<file path="src/rtl/decode_stage_pipelined.sv">
// RV32I decode stage: decodes the IF/ID instruction, reads the register file and
// registers fields, operands and a packed control word into the ID/EX register.
module decode_stage_pipelined #(
    parameter int XLEN      = 32,
    parameter int NREGS     = 32,
    parameter bit WB_BYPASS = 1'b1,
    parameter int CNT_W     = 16,
    localparam int AW       = $clog2(NREGS)
) (
    input  logic             clk,
    input  logic             rst,
    input  logic             if_valid,
    output logic             if_ready,
    input  logic [31:0]      if_instr,
    input  logic [XLEN-1:0]  if_pc,
    input  logic             id_flush,
    input  logic             wb_wr_en,
    input  logic [AW-1:0]    wb_wr_addr,
    input  logic [XLEN-1:0]  wb_wr_data,
    input  logic             ex_ready,
    output logic             ex_valid,
    output logic [XLEN-1:0]  ex_pc,
    output logic [AW-1:0]    ex_rd,
    output logic [AW-1:0]    ex_rs1,
    output logic [AW-1:0]    ex_rs2,
    output logic [XLEN-1:0]  ex_imm,
    output logic [XLEN-1:0]  ex_rs1_data,
    output logic [XLEN-1:0]  ex_rs2_data,
    output logic [19:0]      ex_ctrl,
    output logic [CNT_W-1:0] stall_cnt
);

    localparam logic [6:0] OP_R      = 7'b0110011;
    localparam logic [6:0] OP_IMM    = 7'b0010011;
    localparam logic [6:0] OP_LOAD   = 7'b0000011;
    localparam logic [6:0] OP_STORE  = 7'b0100011;
    localparam logic [6:0] OP_BRANCH = 7'b1100011;
    localparam logic [6:0] OP_JAL    = 7'b1101111;
    localparam logic [6:0] OP_JALR   = 7'b1100111;
    localparam logic [6:0] OP_LUI    = 7'b0110111;
    localparam logic [6:0] OP_AUIPC  = 7'b0010111;

    logic [XLEN-1:0] regs [NREGS];

    logic [6:0]      opcode;
    logic [2:0]      funct3;
    logic [AW-1:0]   rd_a, rs1_a, rs2_a;
    logic [3:0]      alu_f;
    logic [2:0]      load_t;
    logic [31:0]     imm32;
    logic [19:0]     ctrl_d;
    logic            uses_rs1, uses_rs2;
    logic [XLEN-1:0] rs1_data, rs2_data;
    logic            hold, hazard;

    assign opcode = if_instr[6:0];
    assign funct3 = if_instr[14:12];
    assign rd_a   = AW'(if_instr[11:7]);
    assign rs1_a  = AW'(if_instr[19:15]);
    assign rs2_a  = AW'(if_instr[24:20]);

    always_comb begin
        // funct7[5] selects SUB only for R-type; SRA/SRAI share it in both formats
        unique case (funct3)
            3'b000:  alu_f = (if_instr[30] && opcode == OP_R) ? 4'd1 : 4'd0;
            3'b001:  alu_f = 4'd5;
            3'b010:  alu_f = 4'd8;
            3'b011:  alu_f = 4'd9;
            3'b100:  alu_f = 4'd4;
            3'b101:  alu_f = if_instr[30] ? 4'd7 : 4'd6;
            3'b110:  alu_f = 4'd3;
            default: alu_f = 4'd2;
        endcase
        case (funct3)
            3'b001:  load_t = 3'd1;
            3'b010:  load_t = 3'd2;
            3'b100:  load_t = 3'd3;
            3'b101:  load_t = 3'd4;
            default: load_t = 3'd0;
        endcase
    end

    always_comb begin
        ctrl_d   = '0;
        imm32    = '0;
        uses_rs1 = 1'b0;
        uses_rs2 = 1'b0;
        case (opcode)
            OP_R: begin
                ctrl_d[3:0] = alu_f;
                ctrl_d[12]  = 1'b1;
                uses_rs1    = 1'b1;
                uses_rs2    = 1'b1;
            end
            OP_IMM: begin
                ctrl_d[3:0] = alu_f;
                ctrl_d[4]   = 1'b1;
                ctrl_d[12]  = 1'b1;
                imm32       = {{20{if_instr[31]}}, if_instr[31:20]};
                uses_rs1    = 1'b1;
            end
            OP_LOAD: begin
                ctrl_d[4]   = 1'b1;
                ctrl_d[6]   = 1'b1;
                ctrl_d[9:7] = load_t;
                ctrl_d[12]  = 1'b1;
                ctrl_d[13]  = 1'b1;
                imm32       = {{20{if_instr[31]}}, if_instr[31:20]};
                uses_rs1    = 1'b1;
            end
            OP_STORE: begin
                ctrl_d[4]     = 1'b1;
                ctrl_d[5]     = 1'b1;
                ctrl_d[11:10] = funct3[1:0];
                imm32         = {{20{if_instr[31]}}, if_instr[31:25], if_instr[11:7]};
                uses_rs1      = 1'b1;
                uses_rs2      = 1'b1;
            end
            OP_BRANCH: begin
                ctrl_d[3:0] = 4'd1;
                ctrl_d[14]  = 1'b1;
                imm32       = {{19{if_instr[31]}}, if_instr[31], if_instr[7],
                               if_instr[30:25], if_instr[11:8], 1'b0};
                uses_rs1    = 1'b1;
                uses_rs2    = 1'b1;
            end
            OP_JAL: begin
                ctrl_d[12] = 1'b1;
                ctrl_d[15] = 1'b1;
                imm32      = {{11{if_instr[31]}}, if_instr[31], if_instr[19:12],
                              if_instr[20], if_instr[30:21], 1'b0};
            end
            OP_JALR: begin
                ctrl_d[4]  = 1'b1;
                ctrl_d[12] = 1'b1;
                ctrl_d[16] = 1'b1;
                imm32      = {{20{if_instr[31]}}, if_instr[31:20]};
                uses_rs1   = 1'b1;
            end
            OP_AUIPC: begin
                ctrl_d[12] = 1'b1;
                ctrl_d[17] = 1'b1;
                imm32      = {if_instr[31:12], 12'b0};
            end
            OP_LUI: begin
                ctrl_d[12] = 1'b1;
                ctrl_d[18] = 1'b1;
                imm32      = {if_instr[31:12], 12'b0};
            end
            default: ctrl_d[19] = 1'b1;
        endcase
    end

    always_ff @(posedge clk) begin
        if (wb_wr_en && wb_wr_addr != '0)
            regs[wb_wr_addr] <= wb_wr_data;
    end

    always_comb begin
        rs1_data = '0;
        rs2_data = '0;
        if (rs1_a != '0)
            rs1_data = (WB_BYPASS && wb_wr_en && wb_wr_addr == rs1_a) ? wb_wr_data : regs[rs1_a];
        if (rs2_a != '0)
            rs2_data = (WB_BYPASS && wb_wr_en && wb_wr_addr == rs2_a) ? wb_wr_data : regs[rs2_a];
    end

    assign hold   = ex_valid && !ex_ready;
    assign hazard = ex_valid && ex_ctrl[6] && ex_rd != '0 && if_valid &&
                    ((uses_rs1 && rs1_a == ex_rd) || (uses_rs2 && rs2_a == ex_rd));
    assign if_ready = id_flush || (!hold && !hazard);

    always_ff @(posedge clk) begin
        if (rst) begin
            ex_valid    <= 1'b0;
            ex_pc       <= '0;
            ex_rd       <= '0;
            ex_rs1      <= '0;
            ex_rs2      <= '0;
            ex_imm      <= '0;
            ex_rs1_data <= '0;
            ex_rs2_data <= '0;
            ex_ctrl     <= '0;
            stall_cnt   <= '0;
        end else if (id_flush) begin
            ex_valid <= 1'b0;
            ex_ctrl  <= '0;
        end else if (!hold) begin
            if (hazard) begin
                ex_valid <= 1'b0;
                ex_ctrl  <= '0;
                if (stall_cnt != '1)
                    stall_cnt <= stall_cnt + CNT_W'(1);
            end else if (if_valid) begin
                ex_valid    <= 1'b1;
                ex_pc       <= if_pc;
                ex_rd       <= rd_a;
                ex_rs1      <= rs1_a;
                ex_rs2      <= rs2_a;
                ex_imm      <= XLEN'($signed(imm32));
                ex_rs1_data <= rs1_data;
                ex_rs2_data <= rs2_data;
                ex_ctrl     <= ctrl_d;
            end else begin
                ex_valid <= 1'b0;
            end
        end
    end

endmodule

</file>
<file path="config.mk">
export PLATFORM = ihp-sg13g2
export DESIGN_NAME = decode_stage_pipelined
export DESIGN_NICKNAME = d
export VERILOG_FILES = /design/src/rtl/decode_stage_pipelined.sv
export SDC_FILE = /design/constraint.sdc
export NUM_CORES = 2
export LEC_CHECK = 0
export ABC_AREA = 0
export BUFFER_PORTS_ARGS = -buffer_cell sg13g2_buf_2
export CAP_MARGIN = 20
export CORE_MARGIN = 17
export CORE_UTILIZATION = 54
export CTS_CLUSTER_DIAMETER = 30
export CTS_CLUSTER_SIZE = 7
export DETAILED_ROUTE_END_ITERATION = 8
export GPL_TIMING_DRIVEN = 0
export PLACE_DENSITY_LB_ADDON = 0.15
export SYNTH_ARGS = -nofsm -noshare
export SYNTH_HDL_FRONTEND = slang
export SYNTH_SLANG_ARGS = --single-unit
export TNS_END_PERCENT = 30
</file>
<file path="constraint.sdc">
create_clock -name clk -period 1.91 [get_ports clk]
set_clock_uncertainty 0.05 [all_clocks]
set_input_delay 0.382 -clock clk [delete_from_list [all_inputs] [get_ports clk]]
set_output_delay 0.382 -clock clk [all_outputs]
set_load 0.03 [all_outputs]
</file>
==> impl_results.md <==
* Final Slew Violations at 0
* Worst path required time at ~1.5 ns
* Worst min-delay path class: in -> reg
* Endpoints failing setup at between 300 and 400
* Final min period at 2.15 ns
* Synth cell types at 35
* Avg Inst Size Synth at roughly 23 sq um
* Initial DRC count at 7669
* Cell Area, Synth at roughly 110000 sq um
* RSZ-0062 raised after global routing: yes
* Wire per inst at 60.1 um
* Share of layout cells above drive strength 1 at between 20% and 30%
* Clk root buf: buf_16
* CTS Buffer Depth at 4
* I/O Pins at between 200 and 300
* CTS Buf Count at ~430
* GPL Wtd Cong at 0.606
* Antenna Nets Post-Route at 0
* Final Hold Fails at 0
* Critical path arrival at about 1.7 ns
* Startpoint Class: register
* Leading area contributor after synthesis: dfrbpq_1
* Full die area at about 240000 sq um
* Initial Utilization at 54.7%
* First-pass GRT wire length at roughly 590000 um
* Min setup slack post-route at -0.240 ns
* DRC at 0
* Worst IR Drop VDD at 21800 uV
* I/O Buffers at around 230
* Tap cells at 0
* Vias per inst at 7.51
* DR vias at 57500
* Initial antenna violation count at 2
* CTS tree: done
* Die width at around 490 um
* Tcrit/Tclk final at 113%
* PD cells at 654 nW/um^2
* Register bit total from synthesis at 1171
* Largest net degree at the start of global routing at 17
* Area delta synth->final at 38.5%
* Worst-path clk slew at roughly 0.02 ns
* Fill count at 7527
* Failing checks: max-fanout violations, negative setup slack
* Worst R2R Path Depth at 13
* H-tree Lvls at 6
* Register area share after synthesis at approximately 50%
* Status: finished, violations left
* Std cell rows at 120
* Warnings, synthesis at 2
* CP Max Fanout at 5
* Most frequent cells after synthesis: mux2_1 (1318), dfrbpq_1 (1171), mux4_1 (316)
* Kind of critical path: reg -> out
* Core ar. at just over 200000 sq um
* Area contributors post-synth: dfrbpq_1 (50%), mux2_1 (21%), mux4_1 (11%), a22oi_1 (2.3%), buf_1 (2.0%)
* Primary FF master, synth: dfrbpq_1
* Max Fclk at between 0.4 and 0.5 GHz
* Worst-margin pin slew at between 0.7 and 0.8 ns
* DP Worst Slack at -2.77 ns
* Die Y at ~490 um
* Relative slew slack at 70.4%
* Leakage at around 4800 nW
* Post-Syn Instances at 4961
* Max-fanout violation count at 1
* Area share of the leading cell type in the synthesized netlist at between 50% and 60%
* MaxCap Viol Count at 0
* Nets at about 7500
* Detail Placement HPWL at roughly 340000 um
* WL final at ~460000 um
* Setup crit end kind: primary output
* Most common cell in the netlist: mux2_1
* Congestion Overflow GR at 0
* Worst hold stages at 3
* Skew-Pair Late Insertion Delay at between 0.4 and 0.5 ns
* Final Util at roughly 76%
* # diodes at 0
* First-pass iteration count of the detailed router at 5
* Clock sink total at around 1200
* Gr usage total at a little under a quarter
* Vias in the first global route at roughly 53000
stage by stage:
stage | hold slack, ns | instance area (sq um) | setup TNS, ns | total power [mW] | std cells
global placement | 0.220 | 124000 | -88.49 | 49.7 | 6362
global route | 0.0321 | 158000 | -3.96 | 104 | 7658
detailed placement | 0.226 | 128000 | -449.10 | 50.4 | 6824
finish | 0.132 | 158000 | -21.62 | 103 | 7658
floorplan | 0.257 | 122000 | 0 | 46.8 | 6131
CTS | 0.0107 | 156000 | -0.579 | 102 | 7615
cell type report:
type                       instances  area (sq um)  area share [%]
inverter                          16          90.7          0.0576
timing repair buffer             819         10000            6.37
sequential                      1171         57400            36.4
clock buffer                     525         22600            14.3
tie                             1171          8500            5.39
clock inverter                   191          1330           0.845
buffer                           606          6950            4.41
multi-input combinational       3159         50700            32.2
state kept, by name, summed over array words and instances (netlist names), 16 cells and up:
| register | count |
|---|---|
| regs | 992 |
| ex_imm | 32 |
| ex_pc | 32 |
| ex_rs1_data | 32 |
| ex_rs2_data | 32 |
| ex_ctrl | 19 |
| stall_cnt | 16 |
per-layer routing:
| metal | share of wire (%) | vias up | track usage (%) | wire [um] |
|---|---|---|---|---|
| Metal1 | - | 23600 | - | - |
| Metal2 | 37 | 27600 | 46.4 | 169000 |
| Metal3 | 43 | 5364 | 37.3 | 199000 |
| Metal4 | 16 | 895 | 8.49 | 73300 |
| Metal5 | 4.2 | - | 3.14 | 19400 |
cells in the final DEF, fill, tap and decap left out, types with 17 or more instances in the layout:
cell / n
nand4_1: 26
a21o_1: 22
buf_16: 530
o21ai_1: 140
and2_1: 22
dfrbpq_1: 1166
a22oi_1: 238
tiehi: 1171
xnor2_1: 17
inv_1: 88
buf_4: 141
mux2_1: 1318
a21oi_1: 125
inv_2: 97
a21oi_2: 20
inv_4: 22
a221oi_1: 101
mux4_1: 316
nand3_1: 95
nand2b_1: 110
nand2_2: 22
buf_2: 539
nor3_1: 65
nor2b_1: 26
nand2_1: 246
buf_1: 522
buf_8: 175
dlygate4sd3_1: 43
nor2_1: 171
final timing paths:
check | start | to | slack (ns)
worst min register to register | ex_rs1_data[5] | ex_rs1_data[5] | 0.23
worst min-delay path | if_instr[30] | ex_imm[10] | 0.13
worst max-delay path | ex_rd[2] | if_ready | -0.24
worst max register to register | ex_rd[2] | ex_rs2_data[16] | -0.09
critical path, cell delays in order (launching register included):
cell	delay, ns
dfrbpq_2	0.21
xor2_1	0.12
nor4_2	0.17
nand4_1	0.20
a21o_1	0.18
buf_8	0.09
buf_16	0.07
a21o_1	0.12
buf_8	0.09
power breakdown:
| part | internal [mW] | switching [mW] |
|---|---|---|
| sequential | 38.7 | 2.37 |
| combinational | 5.46 | 5.03 |
| clock | 38.2 | 13.4 |
| total | 82.3 | 20.8 |
cells by family (layout without fill, tap and decap cells):
logic type	count (synthesis)	count (layout)	synth area share, %
DFF	1171	1171	50.4
other	1	1171	0.00638
buffers and inverters	630	2157	5.28
xor gates and xnor gates	33	33	0.421
muxes	1634	1634	31.6
and+or+nand+nor	846	846	6.20
AOI/OAI and AO/OA	646	646	6.08
timing repair:
item,4_1_cts,5_1_grt
endpoints found under the setup margin,109,332
endpoints found under the hold margin,43,0
pin swaps,42,59
hold buffers,43,0
gates resized for setup,564,216
setup buffers,39,51
No activity file was read; power rests on OpenSTA's default activity.
